### src/rtl/intersection_lamp_driver.sv
// Timed, interlocked lamp drive for a 4-approach intersection, fed by the
// HPS PIO control word; latches conflict/watchdog faults into flashing red.
`timescale 1ns/1ps
module intersection_lamp_driver #(
  parameter int unsigned AMBER_CYCLES = 150000000,
  parameter int unsigned FLASH_HALF   = 25000000,
  parameter int unsigned WDT_CYCLES   = 50000000,
  parameter int unsigned CNT_W        = 32
) (
  input  logic        clk,
  input  logic        reset_n,
  input  logic [15:0] ctrl_word,
  output logic [3:0]  lamp_red,
  output logic [3:0]  lamp_amber,
  output logic [3:0]  lamp_green,
  output logic [1:0]  walk,
  output logic        fault,
  output logic [1:0]  fault_code
);

  localparam logic [1:0] ST_RED   = 2'd0;
  localparam logic [1:0] ST_GREEN = 2'd1;
  localparam logic [1:0] ST_AMBER = 2'd2;
  localparam logic [1:0] ST_FLASH = 2'd3;
  localparam logic [1:0] CMD_GREEN = 2'b01;
  localparam logic [1:0] CMD_FLASH = 2'b11;
  localparam logic [1:0] CODE_NONE     = 2'b00;
  localparam logic [1:0] CODE_CONFLICT = 2'b01;
  localparam logic [1:0] CODE_WDT      = 2'b10;
  localparam logic [CNT_W-1:0] AMBER_LOAD = CNT_W'(AMBER_CYCLES - 1);
  localparam logic [CNT_W-1:0] FLASH_LAST = CNT_W'(FLASH_HALF - 1);
  localparam logic [CNT_W-1:0] WDT_LAST   = CNT_W'(WDT_CYCLES - 1);
  localparam logic [CNT_W-1:0] CNT_ONE    = CNT_W'(1);
  localparam logic [CNT_W-1:0] CNT_ZERO   = CNT_W'(0);

  logic [15:0]           ctrl_q_r;
  logic                  hb_prev_r;
  logic [3:0][1:0]       state_r;
  logic [3:0][1:0]       state_next_s;
  logic [3:0][CNT_W-1:0] amber_cnt_r;
  logic [3:0][CNT_W-1:0] amber_next_s;
  logic [CNT_W-1:0]      wdt_cnt_r;
  logic [CNT_W-1:0]      flash_cnt_r;
  logic                  flash_phase_r;
  logic                  fault_r;
  logic [1:0]            fault_code_r;
  logic [3:0][1:0]       cmd_s;
  logic                  enable_s;
  logic                  hb_toggle_s;
  logic                  ns_green_req_s;
  logic                  ew_green_req_s;
  logic                  ns_red_s;
  logic                  ew_red_s;
  logic                  conflict_s;
  logic                  wdt_expire_s;
  logic                  hold_red_s;
  logic                  unused_bits_s;

  assign cmd_s          = ctrl_q_r[7:0];
  assign enable_s       = ctrl_q_r[14];
  assign hb_toggle_s    = ctrl_q_r[15] ^ hb_prev_r;
  assign unused_bits_s  = ^ctrl_q_r[13:10];
  assign ns_green_req_s = (cmd_s[0] == CMD_GREEN) | (cmd_s[2] == CMD_GREEN);
  assign ew_green_req_s = (cmd_s[1] == CMD_GREEN) | (cmd_s[3] == CMD_GREEN);
  assign ns_red_s       = (state_r[0] == ST_RED) & (state_r[2] == ST_RED);
  assign ew_red_s       = (state_r[1] == ST_RED) & (state_r[3] == ST_RED);
  assign conflict_s     = enable_s & ~fault_r & ns_green_req_s & ew_green_req_s;
  assign wdt_expire_s   = enable_s & ~fault_r & (wdt_cnt_r == WDT_LAST);
  // A fault being raised this cycle already pins every approach to red.
  assign hold_red_s     = ~enable_s | fault_r | conflict_s | wdt_expire_s;

  assign fault      = fault_r;
  assign fault_code = fault_code_r;

  // Control word input register and heartbeat history
  always_ff @(posedge clk or negedge reset_n) begin
    if (!reset_n) begin
      ctrl_q_r  <= 16'h0000;
      hb_prev_r <= 1'b0;
    end else begin
      ctrl_q_r  <= ctrl_word;
      hb_prev_r <= ctrl_q_r[15];
    end
  end

  // Approach FSM state and amber counter registers
  always_ff @(posedge clk or negedge reset_n) begin
    if (!reset_n) begin
      state_r     <= {4{ST_RED}};
      amber_cnt_r <= {4{CNT_ZERO}};
    end else begin
      state_r     <= state_next_s;
      amber_cnt_r <= amber_next_s;
    end
  end

  // Approach FSM next-state logic with cross-group green interlock
  always_comb begin
    state_next_s = state_r;
    amber_next_s = amber_cnt_r;
    for (int i = 0; i < 4; i++) begin
      if (hold_red_s) begin
        state_next_s[i] = ST_RED;
        amber_next_s[i] = CNT_ZERO;
      end else begin
        case (state_r[i])
          ST_RED: begin
            if ((cmd_s[i] == CMD_GREEN) && (i[0] ? ns_red_s : ew_red_s)) begin
              state_next_s[i] = ST_GREEN;
            end else if (cmd_s[i] == CMD_FLASH) begin
              state_next_s[i] = ST_FLASH;
            end else begin
              state_next_s[i] = ST_RED;
            end
          end
          ST_GREEN: begin
            if (cmd_s[i] == CMD_GREEN) begin
              state_next_s[i] = ST_GREEN;
            end else begin
              state_next_s[i] = ST_AMBER;
              amber_next_s[i] = AMBER_LOAD;
            end
          end
          ST_AMBER: begin
            // Amber runs to completion whatever is commanded meanwhile.
            if (amber_cnt_r[i] == CNT_ZERO) begin
              state_next_s[i] = ST_RED;
            end else begin
              state_next_s[i] = ST_AMBER;
              amber_next_s[i] = amber_cnt_r[i] - CNT_ONE;
            end
          end
          ST_FLASH: begin
            if (cmd_s[i] == CMD_FLASH) begin
              state_next_s[i] = ST_FLASH;
            end else begin
              state_next_s[i] = ST_RED;
            end
          end
          default: begin
            state_next_s[i] = ST_RED;
            amber_next_s[i] = CNT_ZERO;
          end
        endcase
      end
    end
  end

  // Lamp and walk decode from registered state
  always_comb begin
    lamp_red   = 4'h0;
    lamp_amber = 4'h0;
    lamp_green = 4'h0;
    walk       = 2'b00;
    if (fault_r) begin
      lamp_red = {4{flash_phase_r}};
    end else if (!enable_s) begin
      lamp_red = 4'hF;
    end else begin
      walk = {ctrl_q_r[9] & ns_red_s, ctrl_q_r[8] & ew_red_s};
      for (int i = 0; i < 4; i++) begin
        case (state_r[i])
          ST_RED:   lamp_red[i]   = 1'b1;
          ST_GREEN: lamp_green[i] = 1'b1;
          ST_AMBER: lamp_amber[i] = 1'b1;
          ST_FLASH: lamp_amber[i] = flash_phase_r;
          default:  lamp_red[i]   = 1'b1;
        endcase
      end
    end
  end

  // Free-running flash generator
  always_ff @(posedge clk or negedge reset_n) begin
    if (!reset_n) begin
      flash_cnt_r   <= CNT_ZERO;
      flash_phase_r <= 1'b0;
    end else if (flash_cnt_r == FLASH_LAST) begin
      flash_cnt_r   <= CNT_ZERO;
      flash_phase_r <= ~flash_phase_r;
    end else begin
      flash_cnt_r   <= flash_cnt_r + CNT_ONE;
    end
  end

  // Heartbeat watchdog counter
  always_ff @(posedge clk or negedge reset_n) begin
    if (!reset_n) begin
      wdt_cnt_r <= CNT_ZERO;
    end else if (!enable_s || fault_r || hb_toggle_s) begin
      wdt_cnt_r <= CNT_ZERO;
    end else if (wdt_cnt_r != WDT_LAST) begin
      wdt_cnt_r <= wdt_cnt_r + CNT_ONE;
    end else begin
      wdt_cnt_r <= wdt_cnt_r;
    end
  end

  // Fault latch; first cause wins, conflict outranks watchdog
  always_ff @(posedge clk or negedge reset_n) begin
    if (!reset_n) begin
      fault_r      <= 1'b0;
      fault_code_r <= CODE_NONE;
    end else if (!enable_s) begin
      fault_r      <= 1'b0;
      fault_code_r <= CODE_NONE;
    end else if (conflict_s) begin
      fault_r      <= 1'b1;
      fault_code_r <= CODE_CONFLICT;
    end else if (wdt_expire_s) begin
      fault_r      <= 1'b1;
      fault_code_r <= CODE_WDT;
    end else begin
      fault_r      <= fault_r;
      fault_code_r <= fault_code_r;
    end
  end

endmodule
### config.mk
export PLATFORM = ihp-sg13g2
export DESIGN_NAME = intersection_lamp_driver
export DESIGN_NICKNAME = d
export VERILOG_FILES = /design/src/rtl/intersection_lamp_driver.sv
export SDC_FILE = /design/constraint.sdc
export NUM_CORES = 1
export LEC_CHECK = 0
export BUFFER_PORTS_ARGS = -buffer_cell sg13g2_buf_1
export CAP_MARGIN = 10
export CORE_UTILIZATION = 51
export CTS_BUF_LIST = sg13g2_buf_4
export CTS_CLUSTER_SIZE = 4
export DETAILED_ROUTE_END_ITERATION = 8
export GPL_ROUTABILITY_DRIVEN = 0
export GPL_TIMING_DRIVEN = 0
export PLACE_DENSITY = 0.72
export SYNTH_ARGS = -nofsm -noshare
export SYNTH_HDL_FRONTEND = slang
export SYNTH_SLANG_ARGS = --single-unit
### constraint.sdc
create_clock -name clk -period 1.6 [get_ports clk]
set_input_delay 0.32 -clock clk [delete_from_list [all_inputs] [get_ports clk]]
set_output_delay 0.32 -clock clk [all_outputs]
set_load 0.03 [all_outputs]
### ihp-sg13g2_excerpts/config.mk
# Excerpt of ihp-sg13g2/config.mk
# The design's config.mk overrides what is set with ?=.
export DONT_USE_CELLS += \
sg13g2_lgcp_1 \
sg13g2_sighold \
sg13g2_slgcp_1 \
sg13g2_dfrbp_2
export IO_PLACER_V ?= Metal2
export IO_PLACER_H ?= Metal3
export CORE_MARGIN ?= 17.5
export PLACE_DENSITY ?= 0.65
export MIN_ROUTING_LAYER    ?= Metal2
export MAX_ROUTING_LAYER    ?= Metal5
### ihp-sg13g2_excerpts/tech.lef
# Excerpt of ihp-sg13g2/lef/sg13g2_tech.lef
LAYER Metal1
  TYPE ROUTING ;
  DIRECTION HORIZONTAL ;
  PITCH 0.42 ;
  WIDTH 0.16 ;
END Metal1
LAYER Metal2
  TYPE ROUTING ;
  DIRECTION VERTICAL ;
  PITCH 0.48 ;
  WIDTH 0.20 ;
END Metal2
LAYER Metal3
  TYPE ROUTING ;
  DIRECTION HORIZONTAL ;
  PITCH 0.42 ;
  WIDTH 0.20 ;
END Metal3
LAYER Metal4
  TYPE ROUTING ;
  DIRECTION VERTICAL ;
  PITCH 0.48 ;
  WIDTH 0.20 ;
END Metal4
LAYER Metal5
  TYPE ROUTING ;
  DIRECTION HORIZONTAL ;
  PITCH 0.42 ;
  WIDTH 0.20 ;
END Metal5
# Excerpt of ihp-sg13g2/lef/sg13g2_stdcell.lef
SITE CoreSite
  CLASS CORE ;
  SIZE 0.48 BY 3.78 ;
END CoreSite
### ihp-sg13g2_excerpts/setRC.tcl
# Excerpt of ihp-sg13g2/setRC.tcl
# Resistance in kohm and capacitance in pF, per um of wire. Final timing uses extracted values instead.
set_layer_rc -layer Metal2 -resistance 2.53519E-03 -capacitance 1.69121E-04
set_layer_rc -layer Metal3 -resistance 1.54329E-03 -capacitance 1.82832E-04
set_layer_rc -layer Metal4 -resistance 6.31424E-04 -capacitance 1.66454E-04
set_layer_rc -layer Metal5 -resistance 6.84051E-04 -capacitance 8.57431E-05
set_wire_rc -signal -resistance 2.07259E-03 -capacitance 1.73072E-04
set_wire_rc -clock -resistance 2.48603E-03 -capacitance 1.44812E-04
### ihp-sg13g2_excerpts/cells.lib
/* Parts of the Liberty data used for synthesis and timing (excerpt, values as in the source).
   Cells: for some kinds of gate, the type with the most instances after synthesis of the first run.
   It also covers part of the worst setup path after synthesis of the first run. Delay tables are
   given for some arcs of that path. Further tables are examples, with their first few index points
   only. Other cells, attributes and tables are omitted. */
/* ihp-sg13g2/lib/sg13g2_stdcell_typ_1p20V_25C.lib */
library (sg13g2_stdcell_typ_1p20V_25C) {
  delay_model : table_lookup;
  capacitive_load_unit (1,pf);
  leakage_power_unit : "1pW";
  time_unit : "1ns";
  voltage_unit : "1V";
  nom_temperature : 25;
  nom_voltage : 1.2;
  operating_conditions (sg13g2_stdcell_typ_1p20V_25C) {
    process : 1;
    temperature : 25;
    voltage : 1.2;
  }
  power_lut_template (POWER_7x7ds1) {
    variable_1 : input_transition_time;
    variable_2 : total_output_net_capacitance;
  }
  lu_table_template (TIMING_DELAY_7x7ds1) {
    variable_1 : input_net_transition;
    variable_2 : total_output_net_capacitance;
  }
  power_lut_template (passive_POWER_7x1ds1) {
    variable_1 : input_transition_time;
  }
  cell (sg13g2_a21oi_2) {
    area : 14.5152;
    pin (Y) {
      direction : "output";
      function : "!((A1*A2)+B1)";
      timing () {
        related_pin : "A2";
        timing_sense : negative_unate;
        timing_type : combinational;
        cell_fall (TIMING_DELAY_7x7ds1) {
          index_1 ("0.0186, 0.0966, 0.174, 0.3294, 0.6408, 1.263, 2.5074");
          index_2 ("0.001, 0.0468, 0.078, 0.1296, 0.216, 0.36, 0.6");
          values ( \
            "0.0407251, 0.137925, 0.202065, 0.307787, 0.48467, 0.778815, 1.269", \
            "0.0687005, 0.175312, 0.239961, 0.345859, 0.522582, 0.817359, 1.30722", \
            "0.0866366, 0.20758, 0.274904, 0.381935, 0.558917, 0.853367, 1.34405", \
            "0.11129, 0.26087, 0.336004, 0.449969, 0.630277, 0.925324, 1.41572", \
            "0.144108, 0.344108, 0.436008, 0.566609, 0.763178, 1.06845, 1.56157", \
            "0.187736, 0.467709, 0.587161, 0.751876, 0.984449, 1.32542, 1.84446", \
            "0.247789, 0.635837, 0.80511, 1.02643, 1.32488, 1.7403, 2.3329" \
          );
        }
      }
    }
    pin (A1) {
      direction : "input";
      capacitance : 0.00581304;
    }
    pin (A2) {
      direction : "input";
      capacitance : 0.00608028;
    }
    pin (B1) {
      direction : "input";
      capacitance : 0.00564011;
    }
  }
  cell (sg13g2_buf_4) {
    area : 14.5152;
    pin (X) {
      direction : "output";
      function : "A";
      timing () {
        related_pin : "A";
        timing_sense : positive_unate;
        timing_type : combinational;
        cell_fall (TIMING_DELAY_7x7ds1) {
          index_1 ("0.0186, 0.0966, 0.174, 0.3294, 0.6408, 1.263, 2.5074");
          index_2 ("0.001, 0.0936, 0.156, 0.2592, 0.432, 0.72, 1.2");
          values ( \
            "0.0624446, 0.126646, 0.162059, 0.219971, 0.3164, 0.47678, 0.744084", \
            "0.0998451, 0.165055, 0.200625, 0.258456, 0.354944, 0.515315, 0.782426", \
            "0.124525, 0.191821, 0.227359, 0.285247, 0.381483, 0.541902, 0.809068", \
            "0.159644, 0.231784, 0.267445, 0.325087, 0.421314, 0.581694, 0.848629", \
            "0.206049, 0.287523, 0.324136, 0.381138, 0.476863, 0.636349, 0.903047", \
            "0.260422, 0.356317, 0.393672, 0.451581, 0.546171, 0.704788, 0.970741", \
            "0.316414, 0.433542, 0.476436, 0.536923, 0.632485, 0.792146, 1.05667" \
          );
        }
      }
    }
    pin (A) {
      direction : "input";
      capacitance : 0.00370215;
    }
  }
  cell (sg13g2_dfrbpq_1) {
    area : 48.9888;
    cell_leakage_power : 510.516;
    pin (Q) {
      direction : "output";
      function : "IQ";
    }
    pin (CLK) {
      direction : "input";
      capacitance : 0.00276968;
      internal_power () {
        rise_power (passive_POWER_7x1ds1) {
          index_1 ("0.0186, 0.0966, 0.174");
          values ( \
            "0.0110468, 0.0106605, 0.0106869" \
          );
        }
      }
    }
    pin (D) {
      direction : "input";
      capacitance : 0.00141962;
    }
    pin (RESET_B) {
      direction : "input";
      capacitance : 0.00508666;
    }
    ff (IQ,IQN) {
      clear : "RESET_B'";
      clocked_on : "CLK";
      next_state : "D";
    }
  }
  cell (sg13g2_nor2_1) {
    area : 7.2576;
    cell_leakage_power : 82.9235;
    pin (Y) {
      direction : "output";
      function : "!(A+B)";
    }
    pin (A) {
      direction : "input";
      capacitance : 0.00304068;
    }
    pin (B) {
      direction : "input";
      capacitance : 0.00291906;
    }
  }
  cell (sg13g2_o21ai_1) {
    area : 9.072;
    cell_leakage_power : 126.64;
    pin (Y) {
      direction : "output";
      function : "!((A1+A2)*B1)";
      internal_power () {
        related_pin : "B1";
        rise_power (POWER_7x7ds1) {
          index_1 ("0.0186, 0.0966");
          index_2 ("0.001, 0.0234, 0.039");
          values ( \
            "0.00172614, 0.00224959, 0.00224182", \
            "0.00156982, 0.00200902, 0.00204874" \
          );
        }
      }
    }
    pin (A1) {
      direction : "input";
      capacitance : 0.00337155;
    }
    pin (A2) {
      direction : "input";
      capacitance : 0.0033406;
    }
    pin (B1) {
      direction : "input";
      capacitance : 0.00320963;
    }
  }
}
Cells and area after synthesis of the first run, for the excerpt's cell types --
Cells by type:
- dfrbpq_1 | count 217, area 10630.6 µm²
- nor2_1 | count 139, area 1008.8 µm²
- o21ai_1 | count 125, area 1134.0 µm²
- buf_4 | count 17, area 246.8 µm²
- a21oi_2 | count 2, area 29.0 µm²
- types not in the excerpt (29) | count 846, area 8490.9 µm²
- all cells | count 1346, area 21540.1 µm²

Worst setup path after synthesis of the first run, arc by arc --
OpenSTA, ideal clock, no wires.
Launch: path kind reg-to-reg, launch clock arrival 0.0000 ns
Arcs:
- dfrbpq_1 | pins CLK -> Q, transitions rise -> fall, input transition 0.0000 ns, load 0.0084 pF, cell delay 0.1635 ns, arrival at the output 0.1635 ns
- buf_8 | pins A -> X, transitions fall -> fall, input transition 0.0358 ns, load 0.0180 pF, cell delay 0.0772 ns, arrival at the output 0.2407 ns
- or4_1 | pins B -> X, transitions fall -> fall, input transition 0.0230 ns, load 0.0036 pF, cell delay 0.1927 ns, arrival at the output 0.4334 ns
- buf_4 | pins A -> X, transitions fall -> fall, input transition 0.0438 ns, load 0.0231 pF, cell delay 0.0899 ns, arrival at the output 0.5233 ns
- or4_1 | pins B -> X, transitions fall -> fall, input transition 0.0332 ns, load 0.0036 pF, cell delay 0.1962 ns, arrival at the output 0.7195 ns
- buf_4 | pins A -> X, transitions fall -> fall, input transition 0.0439 ns, load 0.0313 pF, cell delay 0.0957 ns, arrival at the output 0.8152 ns
- nor4_2 | pins A -> Y, transitions fall -> rise, input transition 0.0391 ns, load 0.0220 pF, cell delay 0.2440 ns, arrival at the output 1.0591 ns
- a21oi_2 | pins A2 -> Y, transitions rise -> fall, input transition 0.2498 ns, load 0.0094 pF, cell delay 0.1233 ns, arrival at the output 1.1824 ns
- buf_4 | pins A -> X, transitions fall -> fall, input transition 0.0738 ns, load 0.0294 pF, cell delay 0.1088 ns, arrival at the output 1.2913 ns
- a221oi_1 | pins B2 -> Y, transitions fall -> rise, input transition 0.0386 ns, load 0.0014 pF, cell delay 0.1184 ns, arrival at the output 1.4097 ns
End of the path: data arrival time 1.4097 ns, required time 1.4619 ns, path slack 0.0522 ns

==> out/qor.csv, run 1 <==
metric,value,unit
cpMaxStageDelayCell,or4_1,
start_util,0.525,
drtPass1Iterations,5,
viasPerCell,6.71,
dp.cells,1463,
synth_cell_types,34,
cts_buffers,64,
status,"complete, but fails checks",
die_area,57800,µm²
ctsRootBufferMaster,buf_4,
antenna_found_initial,0,
power_frac_comb,0.172,
ir_drop,10.9,mV
clock-sinks,217,
clkSlewWorstSetupHoldPaths,0.04,ns
syn_to_final_growth,18.9,%
drive_above_1_share,0.186,
syn-cell-area,21500,µm²
synthesis.nets,1364,
clk_latency,0.39,ns
p_clk_frac,0.226,
cts_tree,done,
first_global_vias,10446,
syn_area_per_cell,16.0,µm²
ant_nets,0,
worstHoldPathType,input port to flip-flop,
final_max_slew_viol_count,0,
p_int,9.87,mW
crit_arrival,1.91,ns
drv_fanout,0,
antenna_cells,0,
wl,45.4,mm
io_pins,35,
critical-path-max-stage-delay,0.23,ns
synth_top_area_frac,0.494,
grt.total_usage,0.0990,
setup_viol,4,
port-buffer-count,30,
cp_max_fo,8,
dieWidth,241,µm
clockBufferDepth,3,
p_per_area,490,nW/µm²
yosysSeqAreaShare,0.494,
fmax,611,MHz
worst_slew_pin_slew,0.351,ns
ys_ff_latch,217,
overflow,0,
swShare,0.214,
wl_per_cell,27.8,µm
min_period,1.64,ns
std_cell_rows,53,
power.share.sequential,0.602,
final_util,0.624,
finalCritPeriodShare,1.02,
tns,-0.0750,ns
drcViolationCount,0,
finalNonFillerCells,1632,
grt_pass1_wl,69.2,mm
synth_top_area_cell,dfrbpq_1,
vias,10949,
drtIter0Drc,610,
syn_inst,1346,
synth-main-ff-cell,dfrbpq_1,
cts_max_level,3,
hpwl,31.8,mm
hold_viol,0,
p_leak,1130,nW
dieHeight,241,µm
path_class,flip-flop to flip-flop,
skew,0.0212,ns
ys_warn_count,1,
worst_slack,-0.0376,ns
grt_max_degree,9,
coreArea,41100,µm²
synth_area_leaders,"dfrbpq_1 49%, o21ai_1 5.3%, nor2_1 4.7%, nor3_1 4.0%, nand2_1 3.0%",
nWellTaps,0,
power_switching,2.68,mW
cp-end-kind,flip-flop,
maxCapViolCount,0,
startpoint_type,flip-flop,
failed_checks,negative setup slack,
path_cells,or4_1 -> buf_8 -> or4_1 -> buf_8 -> nor4_2 -> buf_2 -> a21oi_2 -> buf_8 -> buf_16 -> a22oi_1 -> nor2_1,
rsz0062_at_grt,yes,
slew_headroom,0.860,
crit_required,1.87,ns
num-nets-final,1649,
fin_hold_ws,0.0388,ns
crit_top_cell,buf_8,
==> what timing repair did <==
item                                    CTS  global route
endpoints found under the setup margin  160           159
pin swaps                                29            95
cloned                                    0             0
hold buffers                              8             3
gates resized for setup                 102           138
endpoints found under the hold margin     8             3
setup buffers                            45            71
==> cell type report <==
| class | instances | area (µm²) |
|---|---|---|
| fillers | 2089 | 15500 |
| inverters | 67 | 367 |
| clock buffers | 65 | 943 |
| clock inverters | 2 | 12.7 |
| repair buffers | 239 | 2600 |
| plain buffers | 91 | 1080 |
| multi-input cells | 951 | 9910 |
| flip-flops and latches | 217 | 10700 |
==> synth_stat cells, types with 9 or more instances <==
master	instances
a221oi_1	36
or3_1	9
nand3_1	52
nor3_1	96
nand2_1	89
nor2_1	139
buf_1	61
dfrbpq_1	217
a22oi_1	13
and2_1	24
xor2_1	32
nor2b_1	24
buf_4	17
buf_2	28
nor4_1	36
a21o_1	15
and3_1	16
and4_1	19
nand2b_1	23
nand4_1	32
o21ai_1	125
or2_1	18
nor4_2	9
a21oi_1	70
xnor2_1	27
inv_1	67
nand3b_1	16
or4_1	14
==> metal layers <==
layer,track usage,vias to the layer above,wire length [µm]
Metal1,-,5471,-
Metal2,0.256,5093,23800
Metal3,0.149,381,18600
Metal4,0.00181,4,2890
Metal5,0,-,29
==> power groups by stage <==
stage | Clock [mW] | Sequential [mW] | Combinational (mW)
after global routing | 3.09 | 7.56 | 2.33
final | 2.84 | 7.56 | 2.16
after floorplan | 0 | 7.60 | 1.20
after detailed placement | 0 | 7.62 | 1.71
after global placement | 0 | 7.72 | 1.60
after CTS | 2.84 | 7.55 | 1.88
==> logic make-up after synthesis <==
logic type,Yosys count,synth area share
AO/OA/AOI/OAI,261,0.123
AND/OR/NAND/NOR,625,0.272
buffers and inverters,178,0.0662
multiplexers,6,0.00505
XOR/XNOR,59,0.0398
flip-flops,217,0.494
==> through the flow <==
stage	worst slack, ns	total power [mW]	instance area (µm²)
5_1_grt	-0.0887	13.0	25600
4_1_cts	-0.0171	12.3	24200
2_1_floorplan	0.0522	8.81	21500
3_5_place_dp	-0.667	9.33	22400
3_3_place_gp	-4.16	9.32	21800
6_report	-0.0376	12.6	25600
==> placed cells by master (no fill, tap or decap), types with 13 or more instances in the layout <==
cell type / instances
and2_1: 22
xnor2_1: 27
xor2_1: 32
nor2_2: 15
buf_1: 203
nor4_2: 27
nor2_1: 126
nor3_2: 15
a221oi_1: 36
inv_1: 67
buf_2: 54
nor3_1: 86
or2_1: 18
nand3b_1: 16
a21o_1: 15
dfrbpq_1: 182
nand3_1: 52
o21ai_1: 125
or4_1: 14
a22oi_1: 13
dfrbpq_2: 35
nor2b_1: 23
buf_4: 81
and4_1: 18
nor4_1: 18
a21oi_1: 58
nand2b_1: 21
a21oi_2: 14
nand2_1: 82
buf_8: 36
nand4_1: 32
and3_1: 16
==> path summary, 6_finish.rpt <==
kind / endpoint / start / cells past startpoint / slack, ns
min reg2reg: hb_prev_r / ctrl_q_r[15] / 0 / 0.22
max reg2reg: amber_cnt_r[71] / amber_cnt_r[65] / 11 / -0.04
max in group asynchronous: amber_cnt_r[99] / reset_n / 6 / 0.27
min: ctrl_q_r[3] / ctrl_word[3] / 1 / 0.04
min in group asynchronous: flash_cnt_r[7] / reset_n / 2 / 0.43
max: amber_cnt_r[71] / amber_cnt_r[65] / 11 / -0.04
==> state kept, by name, indices dropped and copies added, names as in the netlist <==
name           count
hb_prev_r          1
flash_cnt_r       32
wdt_cnt_r         32
flash_phase_r      1
fault              1
ctrl_q_r          12
state_r            8
amber_cnt_r      128
fault_code         2
==> critical path: cells and delay by family (launching register included) <==
| kind | cells | cell delay (ns) |
|---|---|---|
| DFF | 1 | 0.19 |
| AOI/OAI and AO/OA | 2 | 0.17 |
| and+or+nand+nor | 4 | 0.66 |
| buffers and inverters | 5 | 0.50 |
(Power assumes the default switching activity.)
==> run 2: changes to the inputs <==
- ABC_AREA: unset -> 1
- CAP_MARGIN: 10 -> unset
- PLACE_DENSITY: 0.72 -> 0.7
- clock period: 1.6 -> 2.08 ns (I/O delays scaled with it)
==> out/qor.csv, run 2 <==
metric,value,unit,change
largestRegisters,"amber_cnt_r x128, flash_cnt_r x32, wdt_cnt_r x32",,
clock-sinks,217,,unchanged
drive_above_1_share,0.225,,+0.0387
critical-path-max-stage-delay,0.21,ns,-0.02 ns
largest_register_ffs,128,,unchanged
final_util,0.652,,+0.0283
setup_viol,134,,+130
dieWidth,241,µm,about the same
final_max_slew_viol_count,0,,unchanged
drv_fanout,0,,unchanged
ctsRootBufferMaster,buf_4,,
clk_latency,0.40,ns,about the same
largest_register,amber_cnt_r,,
rsz0062_at_grt,yes,,
wl,46.8,mm,+3.2%
drcViolationCount,0,,unchanged
worst_slack,-0.332,ns,-0.294 ns
yosys-top-cells-count,"295 x nand2_1, 217 x dfrbpq_1, 207 x nor2_1",,
hold_viol,0,,unchanged
seq_area,10700,µm²,-0.29%
min_period,2.41,ns,+0.774 ns
fin_hold_ws,0.0911,ns,+0.0522 ns
grt_max_degree,9,,unchanged
critPathBufInv,25,,+20
cp_max_fo,2,,-6
syn-cell-area,21600,µm²,+0.21%
cts_buffers,64,,unchanged
coreArea,41900,µm²,+2.1%
p_int,7.73,mW,-22%
slew_headroom,0.832,,-0.0285
cpMaxStageDelayCell,dfrbpq_2,,
status,"complete, but fails checks",,
num-nets-final,1995,,+21%
failed_checks,negative setup slack,,
wl_per_cell,23.4,µm,-16%
die_area,58000,µm²,+0.18%
ir_drop,6.44,mV,-41%
vias,11954,,+9.2%
syn_area_per_cell,14.1,µm²,-12%
syn_to_final_growth,26.6,%,
maxCapViolCount,0,,unchanged
ys_ff_latch,217,,unchanged
cp-end-kind,flip-flop,,
nWellTaps,0,,unchanged
multi_input_comb_area,10200,µm²,+3.2%
pre_cts_ws,-1.06,ns,-0.397 ns
critPathTopFamily,buffers and inverters,,
ant_nets,0,,unchanged
synth_top_area_cell,dfrbpq_1,,
synthesis.nets,1544,,+13%
yosysMostFrequentCell,nand2_1,,
drtIter0Drc,819,,+34%
hpwl,28.9,mm,-9.2%
power.share.sequential,0.599,,-0.003
syn_inst,1526,,+13%
antenna_cells,0,,unchanged
crit_required,2.36,ns,+0.49 ns
port-buffer-count,30,,unchanged
synth_top_area_frac,0.492,,-0.00104
grt.total_usage,0.102,,+0.00272
cts_max_level,3,,unchanged
cts_tree,done,,
crit_arrival,2.69,ns,+0.78 ns
finalCritPeriodShare,1.16,,+0.136
clockBufferDepth,3,,unchanged
std_cell_rows,54,,+1.9%
start_util,0.515,,-0.00984
swShare,0.218,,+0.00475
fmax,415,MHz,-32%
mostFrequentLayoutCells,"352 x buf_1, 199 x nand2_1, 199 x dfrbpq_1",,
place_area,22900,µm²,+2.5%
worst_slew_pin_slew,0.422,ns,+0.0714 ns
grt_pass1_wl,71.2,mm,+2.9%
viasPerCell,5.98,,-11%
first_global_vias,11295,,+8.1%
drtPass1Iterations,5,,unchanged
synth_cell_types,31,,-8.8%
path_class,flip-flop to flip-flop,,
power,9.89,mW,-21%
skew,0.0221,ns,+0.000888 ns
design_area,27300,µm²,+6.8%
io_pins,35,,unchanged
startpoint_type,flip-flop,,
worstHoldPathType,input port to flip-flop,,
power_switching,2.16,mW,-20%
overflow,0,,unchanged
yosysSeqAreaShare,0.492,,-0.00104
fillers,2068,,-1.0%
synth_area_leaders,"dfrbpq_1 49%, nand2_1 9.9%, nor2_1 7.0%, nand3_1 4.6%, a21oi_1 4.6%",,
ys_warn_count,1,,unchanged
p_leak,1080,nW,-4.3%
crit_top_cell,buf_1,,
layout_commonest_cell,buf_1,,
antenna_found_initial,0,,unchanged
p_clk_frac,0.234,,+0.008
dieHeight,241,µm,about the same
power_frac_comb,0.167,,-0.005
clkSlewWorstSetupHoldPaths,0.05,ns,about the same
synth-main-ff-cell,dfrbpq_1,,
p_per_area,362,nW/µm²,-26%
-- run 2: final cells by class --
class | count | share of cell area
sequential | 217 | 0.390
multi-input combinational | 1082 | 0.374
timing repair buffer | 390 | 0.138
clock buffer | 65 | 0.0345
inverter | 164 | 0.0331
buffer | 58 | 0.0254
clock inverter | 24 | 0.00485
-- run 2: worst paths after layout --
check	startpoint	to	slack, ns	cells after the start
setup / recovery	amber_cnt_r[64]	amber_cnt_r[65]	-0.33	29
hold / removal	ctrl_word[5]	ctrl_q_r[5]	0.09	1
setup reg to reg	amber_cnt_r[64]	amber_cnt_r[65]	-0.33	29
hold reg to reg	ctrl_q_r[15]	hb_prev_r	0.22	0
max in group asynchronous	reset_n	wdt_cnt_r[12]	0.84	5
min in group asynchronous	reset_n	amber_cnt_r[84]	0.42	2
-- run 2: cell families after synthesis --
kind of cell | synth area share
compound gates | 0.0681
buf+inv | 0.0695
flops | 0.492
xor+xnor | 0.0148
simple gates | 0.355
-- run 2: power groups by stage --
stage	Combinational, mW	Clock [mW]	Sequential [mW]
finish	1.65	2.32	5.92
detailed placement	1.12	0	5.97
floorplan	0.791	0	5.96
CTS	1.46	2.32	5.91
global route	1.80	2.53	5.92
global placement	1.05	0	6.06
-- run 2: stage by stage --
stage | setup TNS, ns | cells
after floorplan | -16.46 | 1526
after global placement | -898.30 | 1556
after detailed placement | -118.08 | 1642
after CTS | -22.26 | 1919
after global routing | -48.04 | 2000
final | -24.55 | 2000
-- run 2: layer usage --
layer	routed length [µm]	vias up	global-route usage	share of wire
Metal1	-	6070	-	-
Metal2	25000	5438	0.267	0.53
Metal3	18800	442	0.152	0.40
Metal4	2890	4	0.000678	0.062
Metal5	37	-	0	0.00079
-- run 2: repair_timing --
action / in CTS / in global routing
setup buffers: 218 / 115
hold buffers: 0 / 0
pin swaps: 51 / 73
gates resized for setup: 128 / 120
endpoints found under the hold margin: 0 / 0
endpoints found under the setup margin: 159 / 166
